## src/rtl/blue_ctrl_if.sv

```systemverilog
// Bus bundle for blue_ctrl: key inputs, scan coordinates in, sprite
// address / state / position out.
// master = scan/keyboard side, slave = blue_ctrl.
interface blue_ctrl_if;
    logic        key_left;
    logic        key_right;
    logic        key_jump;
    logic [9:0]  col;
    logic [9:0]  row;
    logic [11:0] blue;
    logic        blue_on;
    logic [2:0]  blue_state;
    logic [9:0]  pos_x;
    logic [9:0]  pos_y;

    modport master (
        output key_left, key_right, key_jump, col, row,
        input  blue, blue_on, blue_state, pos_x, pos_y
    );

    modport slave (
        input  key_left, key_right, key_jump, col, row,
        output blue, blue_on, blue_state, pos_x, pos_y
    );
endinterface

```

## src/rtl/blue_ctrl.sv

```systemverilog
// blue_ctrl: motion and sprite-address generator for the blue character.
// Keys are sampled once per move tick; x saturates inside the screen,
// y follows a ground/rise/fall jump FSM. For every scan pixel a registered
// unflipped sprite ROM address and an inside flag are produced.
// Optional feature macro: BLUE_DOUBLE_JUMP_EN (one mid-air re-jump on a
// rising edge of key_jump, re-armed on landing).
module blue_ctrl #(
    parameter int SPR_W    = 47,
    parameter int SPR_H    = 64,
    parameter int SCR_W    = 640,
    parameter int X_INIT   = 100,
    parameter int Y_GROUND = 416,
    parameter int STEP     = 2,
    parameter int JUMP_V0  = 12,
    parameter int GRAV     = 1,
    parameter int TICK_DIV = 833333
) (
    input  logic        clk,
    input  logic        rst_n,
    blue_ctrl_if.slave  bus
);

    localparam int TW    = (TICK_DIV > 1) ? $clog2(TICK_DIV) : 1;
    localparam int X_MAX = SCR_W - SPR_W;

    localparam logic signed [11:0] Y_GND = 12'(Y_GROUND);
    localparam logic signed [11:0] V0    = 12'(JUMP_V0);
    localparam logic signed [11:0] G     = 12'(GRAV);

    typedef enum logic [1:0] {
        ST_GROUND = 2'd0,
        ST_RISE   = 2'd1,
        ST_FALL   = 2'd2
    } vstate_e;

    logic [TW-1:0]      tick_cnt_q;
    logic               tick;

    logic [9:0]         x_q, x_d;
    logic               facing_q, facing_d;
    logic               move_q, move_d;

    vstate_e            vs_q, vs_d;
    logic signed [11:0] y_q, y_d;
    logic signed [11:0] vy_q, vy_d;
    logic signed [11:0] vy_dec;
    logic signed [11:0] vy_inc;
    logic signed [11:0] y_sum;

    logic [11:0]        blue_q, blue_d;
    logic               blue_on_q, blue_on_d;

`ifdef BLUE_DOUBLE_JUMP_EN
    logic               jump_prev_q, jump_prev_d;
    logic               armed_q, armed_d;
    logic               jump_edge;
`endif

    assign tick = (tick_cnt_q == TW'(TICK_DIV - 1));

    // Free-running move-tick divider; restarts at 0 on reset.
    always_ff @(posedge clk or negedge rst_n) begin
        if (!rst_n) begin
            tick_cnt_q <= '0;
        end else if (tick) begin
            tick_cnt_q <= '0;
        end else begin
            tick_cnt_q <= tick_cnt_q + TW'(1);
        end
    end

    // Horizontal motion: one key held moves and sets facing, else idle.
    always_comb begin
        x_d      = x_q;
        facing_d = facing_q;
        move_d   = move_q;
        if (tick) begin
            if (bus.key_left ^ bus.key_right) begin
                move_d = 1'b1;
                if (bus.key_right) begin
                    facing_d = 1'b1;
                    x_d = (x_q >= 10'(X_MAX - STEP)) ? 10'(X_MAX) : x_q + 10'(STEP);
                end else begin
                    facing_d = 1'b0;
                    x_d = (x_q <= 10'(STEP)) ? 10'd0 : x_q - 10'(STEP);
                end
            end else begin
                move_d = 1'b0;
            end
        end
    end

    assign vy_dec = vy_q - G;
    assign vy_inc = vy_q + G;
    assign y_sum  = y_q + vy_q;

`ifdef BLUE_DOUBLE_JUMP_EN
    assign jump_edge = bus.key_jump & ~jump_prev_q & armed_q;
`endif

    // Vertical jump FSM: next state, next y and next vertical speed.
    always_comb begin
        vs_d = vs_q;
        y_d  = y_q;
        vy_d = vy_q;
`ifdef BLUE_DOUBLE_JUMP_EN
        jump_prev_d = jump_prev_q;
        armed_d     = armed_q;
`endif
        if (tick) begin
            case (vs_q)
                ST_GROUND: begin
                    if (bus.key_jump) begin
                        vs_d = ST_RISE;
                        vy_d = V0;
                    end
                end
                ST_RISE: begin
                    // Clamp at the top of the screen instead of going negative.
                    if (y_q < vy_q) begin
                        y_d  = '0;
                        vy_d = '0;
                        vs_d = ST_FALL;
                    end else begin
                        y_d  = y_q - vy_q;
                        vy_d = vy_dec;
                        if (vy_dec <= 12'sd0) begin
                            vs_d = ST_FALL;
                        end
                    end
                end
                ST_FALL: begin
                    if (y_sum >= Y_GND) begin
                        y_d  = Y_GND;
                        vy_d = '0;
                        vs_d = ST_GROUND;
                    end else begin
                        y_d  = y_sum;
                        vy_d = (vy_inc > V0) ? V0 : vy_inc;
                    end
                end
                default: begin
                    vs_d = ST_GROUND;
                    y_d  = Y_GND;
                    vy_d = '0;
                end
            endcase
`ifdef BLUE_DOUBLE_JUMP_EN
            // A landing tick takes priority; the re-jump only applies in the air.
            if ((vs_q != ST_GROUND) && (vs_d != ST_GROUND) && jump_edge) begin
                vs_d    = ST_RISE;
                y_d     = y_q;
                vy_d    = V0;
                armed_d = 1'b0;
            end
            if ((vs_q != ST_GROUND) && (vs_d == ST_GROUND)) begin
                armed_d = 1'b1;
            end
            jump_prev_d = bus.key_jump;
`endif
        end
    end

    // Motion state registers, updated only through the tick-gated next values.
    always_ff @(posedge clk or negedge rst_n) begin
        if (!rst_n) begin
            x_q      <= 10'(X_INIT);
            facing_q <= 1'b1;
            move_q   <= 1'b0;
            vs_q     <= ST_GROUND;
            y_q      <= Y_GND;
            vy_q     <= '0;
        end else begin
            x_q      <= x_d;
            facing_q <= facing_d;
            move_q   <= move_d;
            vs_q     <= vs_d;
            y_q      <= y_d;
            vy_q     <= vy_d;
        end
    end

`ifdef BLUE_DOUBLE_JUMP_EN
    // Previous tick-sampled jump key and the once-per-airtime allowance.
    always_ff @(posedge clk or negedge rst_n) begin
        if (!rst_n) begin
            jump_prev_q <= 1'b0;
            armed_q     <= 1'b1;
        end else begin
            jump_prev_q <= jump_prev_d;
            armed_q     <= armed_d;
        end
    end
`endif

    // Sprite hit test and row-major ROM address for the current scan pixel.
    always_comb begin
        logic [10:0] col_e, row_e, px_e, py_e;
        logic [9:0]  dx, dy;
        logic        in_x, in_y;
        col_e     = {1'b0, bus.col};
        row_e     = {1'b0, bus.row};
        px_e      = {1'b0, x_q};
        py_e      = {1'b0, y_q[9:0]};
        in_x      = (col_e >= px_e) && (col_e < px_e + 11'(SPR_W));
        in_y      = (row_e >= py_e) && (row_e < py_e + 11'(SPR_H));
        dx        = bus.col - x_q;
        dy        = bus.row - y_q[9:0];
        blue_on_d = in_x && in_y;
        blue_d    = '0;
        if (in_x && in_y) begin
            blue_d = 12'(int'(dy) * SPR_W + int'(dx));
        end
    end

    // Address output registers: one clock behind col/row.
    always_ff @(posedge clk or negedge rst_n) begin
        if (!rst_n) begin
            blue_q    <= '0;
            blue_on_q <= 1'b0;
        end else begin
            blue_q    <= blue_d;
            blue_on_q <= blue_on_d;
        end
    end

    assign bus.blue       = blue_q;
    assign bus.blue_on    = blue_on_q;
    assign bus.pos_x      = x_q;
    assign bus.pos_y      = y_q[9:0];
    assign bus.blue_state = {(vs_q != ST_GROUND) ? 2'b10 : (move_q ? 2'b01 : 2'b00),
                             facing_q};

endmodule
```

## src/flat_wrapper.sv

```systemverilog
// flat-port wrapper written by rule: the top's interface ports become plain ports
module blue_ctrl_flat 
#(
    parameter int SPR_W    = 47,
    parameter int SPR_H    = 64,
    parameter int SCR_W    = 640,
    parameter int X_INIT   = 100,
    parameter int Y_GROUND = 416,
    parameter int STEP     = 2,
    parameter int JUMP_V0  = 12,
    parameter int GRAV     = 1,
    parameter int TICK_DIV = 833333
)
  (clk, rst_n, bus_key_left, bus_key_right, bus_key_jump, bus_col, bus_row, bus_blue, bus_blue_on, bus_blue_state, bus_pos_x, bus_pos_y);
  blue_ctrl_if bus_i ();
  input  logic clk;
  input  logic rst_n;
  input wire logic [$bits(bus_i.key_left)-1:0] bus_key_left;
  input wire logic [$bits(bus_i.key_right)-1:0] bus_key_right;
  input wire logic [$bits(bus_i.key_jump)-1:0] bus_key_jump;
  input wire logic [$bits(bus_i.col)-1:0] bus_col;
  input wire logic [$bits(bus_i.row)-1:0] bus_row;
  output wire logic [$bits(bus_i.blue)-1:0] bus_blue;
  output wire logic [$bits(bus_i.blue_on)-1:0] bus_blue_on;
  output wire logic [$bits(bus_i.blue_state)-1:0] bus_blue_state;
  output wire logic [$bits(bus_i.pos_x)-1:0] bus_pos_x;
  output wire logic [$bits(bus_i.pos_y)-1:0] bus_pos_y;
  assign bus_i.key_left = bus_key_left;
  assign bus_i.key_right = bus_key_right;
  assign bus_i.key_jump = bus_key_jump;
  assign bus_i.col = bus_col;
  assign bus_i.row = bus_row;
  assign bus_blue = bus_i.blue;
  assign bus_blue_on = bus_i.blue_on;
  assign bus_blue_state = bus_i.blue_state;
  assign bus_pos_x = bus_i.pos_x;
  assign bus_pos_y = bus_i.pos_y;
  blue_ctrl #(.SPR_W(SPR_W), .SPR_H(SPR_H), .SCR_W(SCR_W), .X_INIT(X_INIT), .Y_GROUND(Y_GROUND), .STEP(STEP), .JUMP_V0(JUMP_V0), .GRAV(GRAV), .TICK_DIV(TICK_DIV)) u_core (.clk(clk), .rst_n(rst_n), .bus(bus_i));
endmodule
```

## config.mk

```make
export PLATFORM = ihp-sg13g2
export DESIGN_NAME = blue_ctrl_flat
export DESIGN_NICKNAME = d
export VERILOG_FILES = /design/src/rtl/blue_ctrl_if.sv /design/src/rtl/blue_ctrl.sv /design/src/flat_wrapper.sv
export SDC_FILE = /design/constraint.sdc
export NUM_CORES = 1
export LEC_CHECK = 0
export BUFFER_PORTS_ARGS = -buffer_cell sg13g2_buf_2
export CAP_MARGIN = 0
export CORE_MARGIN = 17
export CORE_UTILIZATION = 64
export CTS_BUF_LIST = sg13g2_buf_4 sg13g2_buf_8 sg13g2_buf_16
export DETAILED_ROUTE_END_ITERATION = 8
export HOLD_SLACK_MARGIN = 0.15
export PLACE_DENSITY_LB_ADDON = 0.12
export REMOVE_ABC_BUFFERS = 1
export SYNTH_ARGS = -nofsm -noshare
export SYNTH_HDL_FRONTEND = slang
export SYNTH_SLANG_ARGS = --single-unit
```

## constraint.sdc

```tcl
create_clock -name clk -period 3.9 [get_ports clk]
set_clock_uncertainty 0.05 [all_clocks]
set_input_delay 0.585 -clock clk [delete_from_list [all_inputs] [get_ports clk]]
set_output_delay 0.585 -clock clk [all_outputs]
set_load 0.05 [all_outputs]
```

## ihp-sg13g2_excerpts/config.mk

```make
# From ihp-sg13g2/config.mk (excerpt)
# A value set with ?= is a default, which the design's own settings replace.
export DONT_USE_CELLS += \
sg13g2_lgcp_1 \
sg13g2_sighold \
sg13g2_slgcp_1 \
sg13g2_dfrbp_2
export MIN_ROUTING_LAYER    ?= Metal2
export MAX_ROUTING_LAYER    ?= Metal5
```

## ihp-sg13g2_excerpts/tech.lef

```lef
# From ihp-sg13g2/lef/sg13g2_tech.lef (excerpt)
LAYER Metal2
  TYPE ROUTING ;
  DIRECTION VERTICAL ;
  PITCH 0.48 ;
  WIDTH 0.20 ;
END Metal2
LAYER Metal3
  TYPE ROUTING ;
  DIRECTION HORIZONTAL ;
  PITCH 0.42 ;
  WIDTH 0.20 ;
END Metal3
LAYER Metal4
  TYPE ROUTING ;
  DIRECTION VERTICAL ;
  PITCH 0.48 ;
  WIDTH 0.20 ;
END Metal4
LAYER Metal5
  TYPE ROUTING ;
  DIRECTION HORIZONTAL ;
  PITCH 0.42 ;
  WIDTH 0.20 ;
END Metal5
# From ihp-sg13g2/lef/sg13g2_stdcell.lef (excerpt)
SITE CoreSite
  CLASS CORE ;
  SIZE 0.48 BY 3.78 ;
END CoreSite
```

## ihp-sg13g2_excerpts/setRC.tcl

```tcl
# From ihp-sg13g2/setRC.tcl (excerpt)
# Resistance in kohm and capacitance in pF, per um of wire. Final timing uses extracted values instead.
set_layer_rc -layer Metal2 -resistance 2.53519E-03 -capacitance 1.69121E-04
set_layer_rc -layer Metal3 -resistance 1.54329E-03 -capacitance 1.82832E-04
set_layer_rc -layer Metal4 -resistance 6.31424E-04 -capacitance 1.66454E-04
set_layer_rc -layer Metal5 -resistance 6.84051E-04 -capacitance 8.57431E-05
set_wire_rc -signal -resistance 2.07259E-03 -capacitance 1.73072E-04
set_wire_rc -clock -resistance 2.48603E-03 -capacitance 1.44812E-04
```

## ihp-sg13g2_excerpts/cells.lib

```liberty
/* An excerpt, not the whole library; the values are those that the flow read. Cells: for some kinds
   of gate, the type with the most total area after synthesis (run 1). It also covers part of the
   worst setup path after layout (run 1). Delay tables are given for some arcs of that path, cut to
   the rows and columns near its slews and loads. Where several tables fit an arc's edges, the
   slowest sets its delay; tables that set no delay on this path are left out. Everything else is
   left out. */
/* ihp-sg13g2/lib/sg13g2_stdcell_typ_1p20V_25C.lib */
library (sg13g2_stdcell_typ_1p20V_25C) {
  delay_model : table_lookup;
  capacitive_load_unit (1,pf);
  leakage_power_unit : "1pW";
  time_unit : "1ns";
  voltage_unit : "1V";
  nom_temperature : 25;
  nom_voltage : 1.2;
  operating_conditions (sg13g2_stdcell_typ_1p20V_25C) {
    process : 1;
    temperature : 25;
    voltage : 1.2;
  }
  lu_table_template (TIMING_DELAY_7x7ds1) {
    variable_1 : input_net_transition;
    variable_2 : total_output_net_capacitance;
  }
  cell (sg13g2_a221oi_1) {
    area : 14.5152;
    pin (Y) {
      direction : "output";
      function : "!((A1*A2)+(B1*B2)+C1)";
      timing () {
        related_pin : "A2";
        timing_sense : negative_unate;
        timing_type : combinational;
        when : "(A1 * B1 * !B2 * !C1)";
        cell_rise (TIMING_DELAY_7x7ds1) {
          index_1 ("0.0966, 0.174");
          index_2 ("0.001, 0.0234, 0.039");
          values ( \
            "0.148888, 0.349803, 0.48724", \
            "0.16945, 0.373222, 0.510878" \
          );
        }
      }
    }
    pin (A1) {
      direction : "input";
      capacitance : 0.00296655;
    }
    pin (A2) {
      direction : "input";
      capacitance : 0.00300247;
    }
    pin (B1) {
      direction : "input";
      capacitance : 0.00292453;
    }
    pin (B2) {
      direction : "input";
      capacitance : 0.00302059;
    }
    pin (C1) {
      direction : "input";
      capacitance : 0.0028559;
    }
  }
  cell (sg13g2_buf_2) {
    area : 9.072;
    pin (X) {
      direction : "output";
      function : "A";
      timing () {
        related_pin : "A";
        timing_sense : positive_unate;
        timing_type : combinational;
        cell_fall (TIMING_DELAY_7x7ds1) {
          index_1 ("0.0186, 0.0966");
          index_2 ("0.001, 0.0468");
          values ( \
            "0.0610477, 0.122568", \
            "0.0973287, 0.160149" \
          );
        }
      }
    }
    pin (A) {
      direction : "input";
      capacitance : 0.00261926;
    }
  }
  cell (sg13g2_dfrbpq_1) {
    area : 48.9888;
    cell_leakage_power : 510.516;
    pin (Q) {
      direction : "output";
      function : "IQ";
    }
    pin (CLK) {
      direction : "input";
      capacitance : 0.00276968;
    }
    pin (D) {
      direction : "input";
      capacitance : 0.00141962;
    }
    pin (RESET_B) {
      direction : "input";
      capacitance : 0.00508666;
    }
    ff (IQ,IQN) {
      clear : "RESET_B'";
      clocked_on : "CLK";
      next_state : "D";
    }
  }
  cell (sg13g2_nand2_1) {
    area : 7.2576;
    cell_leakage_power : 81.2456;
    pin (Y) {
      direction : "output";
      function : "!(A*B)";
    }
    pin (A) {
      direction : "input";
      capacitance : 0.00288593;
    }
    pin (B) {
      direction : "input";
      capacitance : 0.00297812;
    }
  }
  cell (sg13g2_nand3_1) {
    area : 9.072;
    pin (Y) {
      direction : "output";
      function : "!(A*B*C)";
      timing () {
        related_pin : "B";
        timing_sense : negative_unate;
        timing_type : combinational;
        cell_fall (TIMING_DELAY_7x7ds1) {
          index_1 ("0.0966, 0.174, 0.3294");
          index_2 ("0.001, 0.0234, 0.039");
          values ( \
            "0.0793009, 0.223065, 0.316535", \
            "0.0964369, 0.254611, 0.349713", \
            "0.119542, 0.308527, 0.411013" \
          );
        }
      }
    }
    pin (A) {
      direction : "input";
      capacitance : 0.00287977;
    }
    pin (B) {
      direction : "input";
      capacitance : 0.00300949;
    }
    pin (C) {
      direction : "input";
      capacitance : 0.00297917;
    }
  }
  cell (sg13g2_nor2_1) {
    area : 7.2576;
    cell_leakage_power : 82.9235;
    pin (Y) {
      direction : "output";
      function : "!(A+B)";
    }
    pin (A) {
      direction : "input";
      capacitance : 0.00304068;
    }
    pin (B) {
      direction : "input";
      capacitance : 0.00291906;
    }
  }
  cell (sg13g2_nor3_2) {
    area : 16.3296;
    pin (Y) {
      direction : "output";
      function : "!(A+B+C)";
      timing () {
        related_pin : "B";
        timing_sense : negative_unate;
        timing_type : combinational;
        cell_fall (TIMING_DELAY_7x7ds1) {
          index_1 ("0.0186, 0.0966, 0.174");
          index_2 ("0.001, 0.0468");
          values ( \
            "0.0259962, 0.0790378", \
            "0.0530125, 0.125909", \
            "0.0680966, 0.161696" \
          );
        }
      }
    }
    pin (A) {
      direction : "input";
      capacitance : 0.00575969;
    }
    pin (B) {
      direction : "input";
      capacitance : 0.0057518;
    }
    pin (C) {
      direction : "input";
      capacitance : 0.00557185;
    }
  }
  cell (sg13g2_o21ai_1) {
    area : 9.072;
    cell_leakage_power : 126.64;
    pin (Y) {
      direction : "output";
      function : "!((A1+A2)*B1)";
    }
    pin (A1) {
      direction : "input";
      capacitance : 0.00337155;
    }
    pin (A2) {
      direction : "input";
      capacitance : 0.0033406;
    }
    pin (B1) {
      direction : "input";
      capacitance : 0.00320963;
    }
  }
  cell (sg13g2_xnor2_1) {
    area : 14.5152;
    cell_leakage_power : 194.767;
    pin (Y) {
      direction : "output";
      function : "!(A^B)";
    }
    pin (A) {
      direction : "input";
      capacitance : 0.00562179;
    }
    pin (B) {
      direction : "input";
      capacitance : 0.00508831;
    }
  }
}
```

Word-level counts from Yosys, hierarchy flattened:

Index checks and enable logic that the tools add are counted.

* bits in registers: 71
* input port bits: 25
* output and inout bits: 36

* $lt $le $gt $ge: 10
* reduce and logical (&&, ||, !) cells: 9
* equality and inequality tests: 6
* multipliers: 1
* bitwise gates (word level): 2
* add/subtract/negate cells: 12
* muxes and demuxes: 22

Operators with widths (count)
* 2-to-1 mux 12 bit: 7
* case mux 12 bit (3 select lines): 2
* 2-to-1 mux 10 bit: 3
* less-than comparator 10 x 11 -> 1 bit: 2
* adder 20 x 1 -> 20 bit (second input constant): 1
* equality test 20 bit (second input constant): 1
* >= comparator 10 bit: 2
* 2-to-1 mux 20 bit: 1
* subtractor 10 bit: 2
* adder 12 x 11 -> 12 bit: 1
* adder 12 bit: 1
* adder 12 x 2 -> 12 bit (second input constant): 1
* >= comparator 12 x 10 -> 1 bit (second input constant): 1
* > comparator 12 x 5 -> 1 bit (second input constant): 1
* <= comparator 12 x 1 -> 1 bit (second input constant): 1
* less-than comparator 12 bit: 1
* multiplier 10 x 6 -> 12 bit (second input constant): 1
* subtractor 12 bit: 1
* subtractor 12 x 2 -> 12 bit (second input constant): 1
* adder 10 x 6 -> 11 bit (second input constant): 1
* adder 10 x 7 -> 11 bit (second input constant): 1
* adder 10 x 2 -> 10 bit (second input constant): 1
* >= comparator 10 bit (second input constant): 1
* <= comparator 10 x 2 -> 1 bit (second input constant): 1
* other kinds (16): 26

Longest topological paths before layout:

Gate-level depths: netlist (run 1).

* word-level depth: 5
* depth in mapped cells: 23

Least setup slack after synthesis (run 1):

OpenSTA, ideal clock, no wires.

* path kind: input -> register
* from: in bus_row[0]
* to: reg u_core.blue_q[11], in the netlist u_core.bus.blue[11]
* library setup time: 138 ps
* arrival: 3171 ps
* cell stages on the path: 23
* buffers on the path: 7
* setup slack: 541 ps
* cell sequence: buf_8 > nand2b_1 > buf_4 > a221oi_1 > nor3_2 > a221oi_1 > buf_1 > o21ai_1 > nand3_1 > buf_1 > mux2_1 > buf_2 > a21o_1 > and3_1 > or3_1 > buf_1 > a21o_1 > a21o_1 > and2_1 > buf_4 > a221oi_1 > o21ai_1 > a221oi_1

* longest elaborated chain between the ends: 4
* elaborated cells on any way between the ends: 8
* classes of those cells: 2 x add/sub; 1 x mul; 2 x order compare; 1 x mux; 2 x reduce/logical

Ends and longest elaborated chain
* from (decl): line flat_wrapper.sv:22 `input wire logic [$bits(bus_i.row)-1:0] bus_row;`
* subtractor 10 bit (tied with other cells): line blue_ctrl.sv:208 `dy = bus.row - y_q[9:0];`
* multiplier 10 x 6 -> 12 bit or logical AND 1 bit (tied branches): line blue_ctrl.sv:212, blue_ctrl.sv:206
* adder 12 x 11 -> 12 bit or logical AND 1 bit (tied branches): line blue_ctrl.sv:212, blue_ctrl.sv:211
* 2-to-1 mux 12 bit *: line blue_ctrl.sv:211 `if (in_x && in_y) begin`
* named net u_core.blue_d[11]: line blue_ctrl.sv:50 `logic [11:0] blue_q, blue_d;`
* to (signal assigned): line blue_ctrl.sv:222 `blue_q <= blue_d;`
* to (decl): line blue_ctrl.sv:50

Mark *: on every way through the listed nets, which the timed path passes. The rest lies on a longest branch.
A chain may end at the register's enable or synchronous reset.

Worst setup path in the final report (run 1):

Ends and elaborated chain as after synthesis.

The excerpt's cells in the synthesized netlist (run 1):

Cells by type
* dfrbpq_1: count 71, area 3478.2 um^2
* xnor2_1: count 114, area 1654.7 um^2
* o21ai_1: count 181, area 1642.0 um^2
* nor2_1: count 161, area 1168.5 um^2
* nand2_1: count 150, area 1088.6 um^2
* a221oi_1: count 51, area 740.3 um^2
* nand3_1: count 65, area 589.7 um^2
* buf_2: count 11, area 99.8 um^2
* nor3_2: count 3, area 49.0 um^2
* other types (25): count 706, area 6789.6 um^2
* all cells: count 1513, area 17300.4 um^2

Worst setup path after layout (run 1), arc by arc:

Loads are pin plus wire capacitance. Wire resistance can move a delay away from a plain table lookup.

* path kind: input -> register
* input arrival: 0.5850 ns

Arc by arc
* buf_2: pins A to X, edge in and out fall to fall, wire delay to the input 0.0002 ns, input slew 0.0003 ns, fanout 3, output load 0.0094 pF, arc delay 0.0637 ns
* nand2b_1: pins A_N to Y, edge in and out fall to fall, wire delay to the input 0.0001 ns, input slew 0.0264 ns, fanout 6, output load 0.0258 pF, arc delay 0.1715 ns
* a221oi_1: pins B2 to Y, edge in and out fall to rise, wire delay to the input 0.0005 ns, input slew 0.1660 ns, fanout 1, output load 0.0029 pF, arc delay 0.1726 ns
* buf_1: pins A to X, edge in and out rise to rise, wire delay to the input 0.0000 ns, input slew 0.1165 ns, fanout 7, output load 0.0360 pF, arc delay 0.1897 ns
* buf_1: pins A to X, edge in and out rise to rise, wire delay to the input 0.0002 ns, input slew 0.1525 ns, fanout 4, output load 0.0193 pF, arc delay 0.1524 ns
* nor3_2: pins B to Y, edge in and out rise to fall, wire delay to the input 0.0001 ns, input slew 0.0875 ns, fanout 5, output load 0.0198 pF, arc delay 0.0787 ns
* nor2_1: pins B to Y, edge in and out fall to rise, wire delay to the input 0.0003 ns, input slew 0.0567 ns, fanout 4, output load 0.0201 pF, arc delay 0.1645 ns
* buf_1: pins A to X, edge in and out rise to rise, wire delay to the input 0.0002 ns, input slew 0.1906 ns, fanout 4, output load 0.0198 pF, arc delay 0.1634 ns
* a21oi_1: pins A2 to Y, edge in and out rise to fall, wire delay to the input 0.0002 ns, input slew 0.0902 ns, fanout 6, output load 0.0245 pF, arc delay 0.1767 ns
* and2_1: pins A to X, edge in and out fall to fall, wire delay to the input 0.0001 ns, input slew 0.1607 ns, fanout 1, output load 0.0038 pF, arc delay 0.1147 ns
* a221oi_1: pins B1 to Y, edge in and out fall to rise, wire delay to the input 0.0000 ns, input slew 0.0274 ns, fanout 3, output load 0.0133 pF, arc delay 0.2089 ns
* xor2_1: pins B to X, edge in and out rise to rise, wire delay to the input 0.0001 ns, input slew 0.2364 ns, fanout 1, output load 0.0060 pF, arc delay 0.1694 ns
* xnor2_1: pins B to Y, edge in and out rise to fall, wire delay to the input 0.0000 ns, input slew 0.0889 ns, fanout 2, output load 0.0098 pF, arc delay 0.1060 ns
* a221oi_1: pins B1 to Y, edge in and out fall to rise, wire delay to the input 0.0000 ns, input slew 0.0850 ns, fanout 3, output load 0.0148 pF, arc delay 0.2433 ns
* a21oi_1: pins A2 to Y, edge in and out rise to fall, wire delay to the input 0.0002 ns, input slew 0.2431 ns, fanout 2, output load 0.0108 pF, arc delay 0.1590 ns
* o21ai_1: pins B1 to Y, edge in and out fall to rise, wire delay to the input 0.0001 ns, input slew 0.1036 ns, fanout 2, output load 0.0082 pF, arc delay 0.0829 ns
* nand3_1: pins B to Y, edge in and out rise to fall, wire delay to the input 0.0001 ns, input slew 0.1240 ns, fanout 2, output load 0.0094 pF, arc delay 0.1413 ns
* a221oi_1: pins A2 to Y, edge in and out fall to rise, wire delay to the input 0.0001 ns, input slew 0.1074 ns, fanout 2, output load 0.0112 pF, arc delay 0.2438 ns
* o21ai_1: pins A2 to Y, edge in and out rise to fall, wire delay to the input 0.0001 ns, input slew 0.2061 ns, fanout 1, output load 0.0036 pF, arc delay 0.0930 ns
* a221oi_1: pins B2 to Y, edge in and out fall to rise, wire delay to the input 0.0000 ns, input slew 0.0538 ns, fanout 1, output load 0.0025 pF, arc delay 0.1335 ns

* arrival: 3.6167 ns
* required time: 4.0095 ns
* setup slack: 0.3928 ns

==> results_dict.tcl, run 1 <==
set metrics [dict create \
    whs_endpoint "u_core.facing_q" \
    grt_pass1_wl_um 60200 \
    drv_fanout 1 \
    cts-htree-levels 4 \
    syn_inst 1513 \
    syn_area_um2 17300 \
    place_inst 1551 \
    ir_drop_v 0.00500 \
    syn-mean-instance-area_um2 11.4 \
    holdWs_ns 0.233 \
    coreArea_um2 26000 \
    r2r_cells 18 \
    finish.utilization_pct 70.7 \
    dr.pass1.iters 5 \
    ys_types 34 \
    ys_warn_count 1 \
    hold_viol 0 \
    rsz0062_at_grt "false" \
    slew_violations 0 \
    wirelength_um 37000 \
    cp.arrival_ns 3.62 \
    io-pin-count 61 \
    syn2layout_area_growth_pct 6.21 \
    fin_cells 1577 \
    intPower_uw 1820 \
    layout.nets 1595 \
    power.switching_uw 604 \
    cts_tree "done" \
    drv_cap 0 \
    ant_nets 0 \
    worstPathMaxFanout 7 \
    postCtsSetupRepairBufs 0 \
    outcome "finished, violations left" \
    antenna_found_initial 0 \
    worstMarginPinSlew_ns 0.370 \
    r2r-start "u_core.y_q[0]" \
    relSlewSlack_pct 85.2 \
    p_leak_uw 0.556 \
    io_buffers 60 \
    fmax_mhz 285 \
    yosysSeqAreaShare_pct 20.1 \
    numClockSinks 71 \
    crit_path_end_kind "flop" \
    p_sw_share_pct 25.0 \
    hp-class "reg2reg" \
    initial_core_util_pct 66.6 \
    clkPwrFrac_pct 36.7 \
    fillers 1396 \
    reg2reg_to "u_core.bus.blue[11]" \
    antennaDiodeCount 0 \
    dieArea_um2 39400 \
    post_cts_resize_count 0 \
    clockBufferDepth 2 \
    detail_route.wl_per_cell_um 23.4 \
    drc 0 \
    pwr-share-seq_pct 40.3 \
    viasPerCell 6.86 \
    finalCritPeriodShare_pct 89.9 \
    place.gp.congestion 0.499 \
    hold_depth 2 \
    p_total_uw 2420 \
    insertion_delay_ns 0.31 \
    drtIter0Drc 830 \
    well_tap_count 0 \
    critPathKind "in2reg" \
    path_clk_slew_ns 0.03 \
    hold_start "u_core.facing_q" \
    setup-violations-final 0 \
    cts_hold_buf 0 \
    drive_gt1_share_pct 5.58 \
    cts_buffers 17 \
    row_count 42 \
    start_kind "input pin" \
    dp_hpwl_um 29200 \
    p_per_area_nw_per_um2 132 \
    layout_min_cycle_time_ns 3.51 \
    cp_data_required_time_ns 4.01 \
    r2r_slack_ns 0.42 \
    synth-seq-cells 71 \
    synth-main-ff-cell "dfrbpq_1" \
    grt_usage_pct 12.5 \
    violations "fanout limit" \
    cts_root_buffer "buf_8" \
    grt_overflow 0 \
    die_w_um 198 \
    grt_pass1_vias 10000 \
    die_h_um 198 \
    vias 10800 \
    power_frac_comb_pct 23.0 \
    grt_max_degree 17 \
]
sequential cells by signal, summed over array words and instances (netlist names):
name and count:
u_core.bus.blue 12, u_core.facing_q 1, u_core.bus.blue_on 1, u_core.vs_q 2
u_core.tick_cnt_q 20, u_core.bus.pos_x 10, u_core.y_q 12, u_core.vy_q 12
u_core.move_q 1
how the worst max path moves through the flow:
| stage | from | endpoint | cells after the start | slack, ns |
|---|---|---|---|---|
| floorplan | bus_row[0] | u_core.bus.blue[11] | 16 | -0.02 |
| global placement | bus_row[0] | u_core.bus.blue[11] | 20 | 0.24 |
| detailed placement | bus_row[0] | u_core.bus.blue[11] | 20 | 0.11 |
| CTS | bus_row[0] | u_core.bus.blue[11] | 20 | 0.42 |
| global route | bus_row[0] | u_core.bus.blue[11] | 20 | 0.06 |
| finish | bus_row[0] | u_core.bus.blue[11] | 20 | 0.39 |
cell usage after synthesis (all sizes together) (14+ instances only):
cell    number  area, um2
a21o        31        394
a21oi      110       1000
a221oi      51        740
a22oi       46        499
and2        35        318
buf        144       1160
dfrbpq      71       3480
inv         66        359
nand2      151       1100
nand2b      46        417
nand3       65        590
nand4       35        381
nor2       163       1190
nor2b       26        236
nor3        57        539
nor4        27        316
o21ai      181       1640
or2         14        127
xnor2      114       1650
xor2        31        450
power by group through the flow:
stage	logic [uW]	registers, uW	clock network, uW
5_1_grt	612	974	939
4_1_cts	549	974	899
3_3_place_gp	536	983	0
6_report	558	975	887
2_1_floorplan	418	987	0
3_5_place_dp	546	983	0
cell type report:
class	instances	area [um2]	share of cell area (%)
Clock buffer	17	749	4.08
Clock inverter	9	49.0	0.267
Inverter	66	359	1.95
Multi-Input combinational cell	1232	12300	67.0
Sequential cell	71	3480	18.9
Timing Repair Buffer	182	1430	7.80
logic make-up after synthesis:
group / Yosys count / share of synthesized area [%]
and+or+nand+nor: 658 / 33.2
xor gates and xnor gates: 145 / 12.2
AOI/OAI and AO/OA: 419 / 24.7
DFF: 71 / 20.1
muxes: 10 / 1.05
buffers and inverters: 210 / 8.77
cells in the final DEF (no fill, tap or decap), drive strengths merged:
| cell type | count |
|---|---|
| nand2b | 46 |
| nand3b | 10 |
| nand3 | 65 |
| mux2 | 10 |
| o21ai | 181 |
| xnor2 | 114 |
| dfrbpq | 71 |
| inv | 75 |
| a21oi | 110 |
| nor4 | 27 |
| xor2 | 31 |
| a21o | 31 |
| or2 | 14 |
| nand4 | 35 |
| and4 | 8 |
| nor2 | 163 |
| a22oi | 46 |
| a221oi | 51 |
| and3 | 4 |
| or4 | 10 |
| and2 | 35 |
| buf | 199 |
| nand2 | 151 |
| nor2b | 26 |
| nor3 | 57 |
| or3 | 7 |
per-stage QoR:
stage / TNS [ns] / instance area (um2) / worst slack [ns]
floorplan: -0.0236 / 16100 / -0.0236
global placement: 0 / 17600 / 0.237
detailed placement: 0 / 17600 / 0.109
CTS: 0 / 18400 / 0.420
global route: 0 / 18400 / 0.0604
finish: 0 / 18400 / 0.393
per-layer routing:
| metal | wire, um | up-vias | global-route usage [%] |
|---|---|---|---|
| Metal5 | 52 | - | 0 |
| Metal4 | 2140 | 4 | 0.123 |
| Metal2 | 18200 | 4921 | 31.4 |
| Metal1 | - | 5441 | - |
| Metal3 | 16600 | 449 | 19.6 |
worst max-delay path, cell delays in order:
cell and delay, ns:
buf_2 0.06, nand2b_1 0.17, a221oi_1 0.17, buf_1 0.19, buf_1 0.15, nor3_2 0.08, nor2_1 0.16, buf_1 0.16
a21oi_1 0.18, and2_1 0.11, a221oi_1 0.21, xor2_1 0.17, xnor2_1 0.11, a221oi_1 0.24, a21oi_1 0.16, o21ai_1 0.08
nand3_1 0.14, a221oi_1 0.24, o21ai_1 0.09, a221oi_1 0.13
Note: power is estimated with default switching activity, not from simulation.
==> run 2, diff against run 1 <==
--- a/config.mk
+++ b/config.mk
@@ -14,6 +14,7 @@
 export HOLD_SLACK_MARGIN = 0.15
 export PLACE_DENSITY_LB_ADDON = 0.12
 export REMOVE_ABC_BUFFERS = 1
+export SLEW_MARGIN = 10
 export SYNTH_ARGS = -nofsm -noshare
 export SYNTH_HDL_FRONTEND = slang
 export SYNTH_SLANG_ARGS = --single-unit
==> constraint.sdc (replaced) <==
create_clock -name clk -period 3.7 [get_ports clk]
set_clock_uncertainty 0.05 [all_clocks]
set_input_delay 0.555 -clock clk [delete_from_list [all_inputs] [get_ports clk]]
set_output_delay 0.555 -clock clk [all_outputs]
set_load 0.05 [all_outputs]
==> run 2 against run 1 <==
  * The run still ends with fanout limit unresolved
  * Critical path depth down 2
  * Routed wire length grew 2.7%
  * Die area did not move
  * Critical endpoint unchanged
==> results_dict.tcl, run 2 (same netlist as run 1, synthesis figures left out) <==
set metrics [dict create \
    final_common_cell "o21ai_1" \
    crit_chain "buf_2, nand2b_1, a221oi_1, buf_1, nor4_1, nor4_2, xnor2_1, a22oi_1, o21ai_1, nand3_1, and3_1, o21ai_1, a21o_1, nand3_1, and2_1, a221oi_1, o21ai_1, a221oi_1" \
    dp_hpwl_um 29700 \
    setup-tns-final_ns 0 \
    grt_overflow 0 \
    grt_pass1_vias 10300 \
    die_w_um 198 \
    clockBufferDepth 2 \
    cp.arrival_ns 3.59 \
    vias 10900 \
    relSlewSlack_pct 84.9 \
    grt_usage_pct 12.9 \
    cts_buffers 17 \
    drive_gt1_share_pct 5.56 \
    largest_reg_flops 20 \
    final_cell_mix "o21ai_1, nor2_1, nand2_1" \
    cp_data_required_time_ns 3.81 \
    start_kind "input pin" \
    ant_nets 0 \
    violations "fanout limit" \
    antenna_found_initial 0 \
    hp-class "reg2reg" \
    io-pin-count 61 \
    clkPwrFrac_pct 36.7 \
    die_h_um 198 \
    final_area_um2 18400 \
    drtIter0Drc 1122 \
    drv_cap 0 \
    place.gp.congestion 0.502 \
    wirelength_um 38000 \
    setup-violations-final 0 \
    rsz0062_at_grt "false" \
    viasPerCell 6.91 \
    crit_path_end_kind "flop" \
    critPathSlowestCell "xnor2_1" \
    critPathKind "in2reg" \
    syn2layout_area_growth_pct 6.50 \
    hold_viol 0 \
    place_area_um2 17600 \
    finalCritPeriodShare_pct 94.2 \
    grt_pass1_wl_um 62200 \
    cts_root_buffer "buf_8" \
    worstPathMaxFanout 8 \
    dr.pass1.iters 5 \
    fin_cells 1584 \
    outcome "finished, violations left" \
    drv_fanout 1 \
    worstMarginPinSlew_ns 0.379 \
    path_clk_slew_ns 0.03 \
    cts-htree-levels 4 \
    initial_core_util_pct 66.6 \
    fmax_mhz 287 \
    power_frac_comb_pct 23.3 \
    dieArea_um2 39400 \
    slew_violations 0 \
    p_leak_uw 0.551 \
    top_register "u_core.tick_cnt_q" \
    detail_route.wl_per_cell_um 24.0 \
    antennaDiodeCount 0 \
    pwr-share-seq_pct 40.0 \
    grt_max_degree 17 \
    r2r_cells 17 \
    finish.utilization_pct 70.9 \
    row_count 42 \
    fillers 1369 \
    layout.nets 1602 \
    place_inst 1555 \
    cts_tree "done" \
    well_tap_count 0 \
    p_sw_share_pct 25.5 \
    p_per_area_nw_per_um2 139 \
    max_stage_delay_ns 0.38 \
    power.switching_uw 656 \
    numClockSinks 71 \
    io_buffers 60 \
    intPower_uw 1910 \
    insertion_delay_ns 0.30 \
    layout_min_cycle_time_ns 3.48 \
    ir_drop_v 0.00664 \
    coreArea_um2 26000 \
    hold_depth 1 \
    drc 0 \
]
-- run 2: cell count changes in the layout (fill, tap and decap cells not counted) --
| cell | change |
|---|---|
| buf_1 | +7 |
-- run 2: stage by stage --
stage	setup slack [ns]	hold WS (ns)	power, uW
2_1_floorplan	-0.194	0.212	1480
3_3_place_gp	0.207	0.221	1600
3_5_place_dp	-0.00687	0.226	1620
4_1_cts	0.305	0.250	2570
5_1_grt	0.0107	0.259	2670
6_report	0.216	0.245	2570
-- run 2: power groups by stage --
stage          logic, uW  clock network (uW)  registers (uW)
3_3_place_gp         567                   0            1040
4_1_cts              587                 952            1030
5_1_grt              655                 988            1030
2_1_floorplan        440                   0            1040
6_report             599                 943            1030
3_5_place_dp         582                   0            1040
-- run 2: final cells by class --
class | count | area, um2 | share of cell area [%]
clock inverters | 9 | 49.0 | 0.266
repair buffers | 189 | 1480 | 8.05
multi-input cells | 1232 | 12300 | 66.8
inverters | 66 | 359 | 1.95
clock buffers | 17 | 749 | 4.07
flip-flops and latches | 71 | 3480 | 18.9
-- run 2: critical path: cells and delay by family --
kind,cells,cell delay [ns]
AO/OA/AOI/OAI,8,1.29
buffers and inverters,2,0.27
XOR/XNOR,1,0.38
AND/OR/NAND/NOR,7,1.10
-- run 2: final timing paths --
| kind | start | to | slack (ns) |
|---|---|---|---|
| setup / recovery | bus_row[0] | u_core.bus.blue[11] | 0.22 |
| hold / removal | u_core.tick_cnt_q[7] | u_core.tick_cnt_q[7] | 0.24 |
| setup reg to reg | u_core.y_q[2] | u_core.bus.blue[11] | 0.27 |
| hold reg to reg | u_core.tick_cnt_q[7] | u_core.tick_cnt_q[7] | 0.24 |
| max in group asynchronous | rst_n | u_core.tick_cnt_q[1] | 2.18 |
| min in group asynchronous | rst_n | u_core.bus.blue[11] | 0.50 |
-- run 2: routing by layer --
metal / vias up / global-route usage [%] / share of wire [%] / wire length [um]
Metal5: - / 0 / 0.19 / 71
Metal2: 5005 / 32.3 / 49 / 18500
Metal3: 475 / 20.2 / 45 / 16900
Metal4: 10 / 0.269 / 6.5 / 2480
Metal1: 5449 / - / - / -
-- run 2: repair_timing --
action                                  CTS  global route
setup buffers                             0             3
resized for setup                         0             0
endpoints found under the setup margin    0             2
hold buffers                              0             0
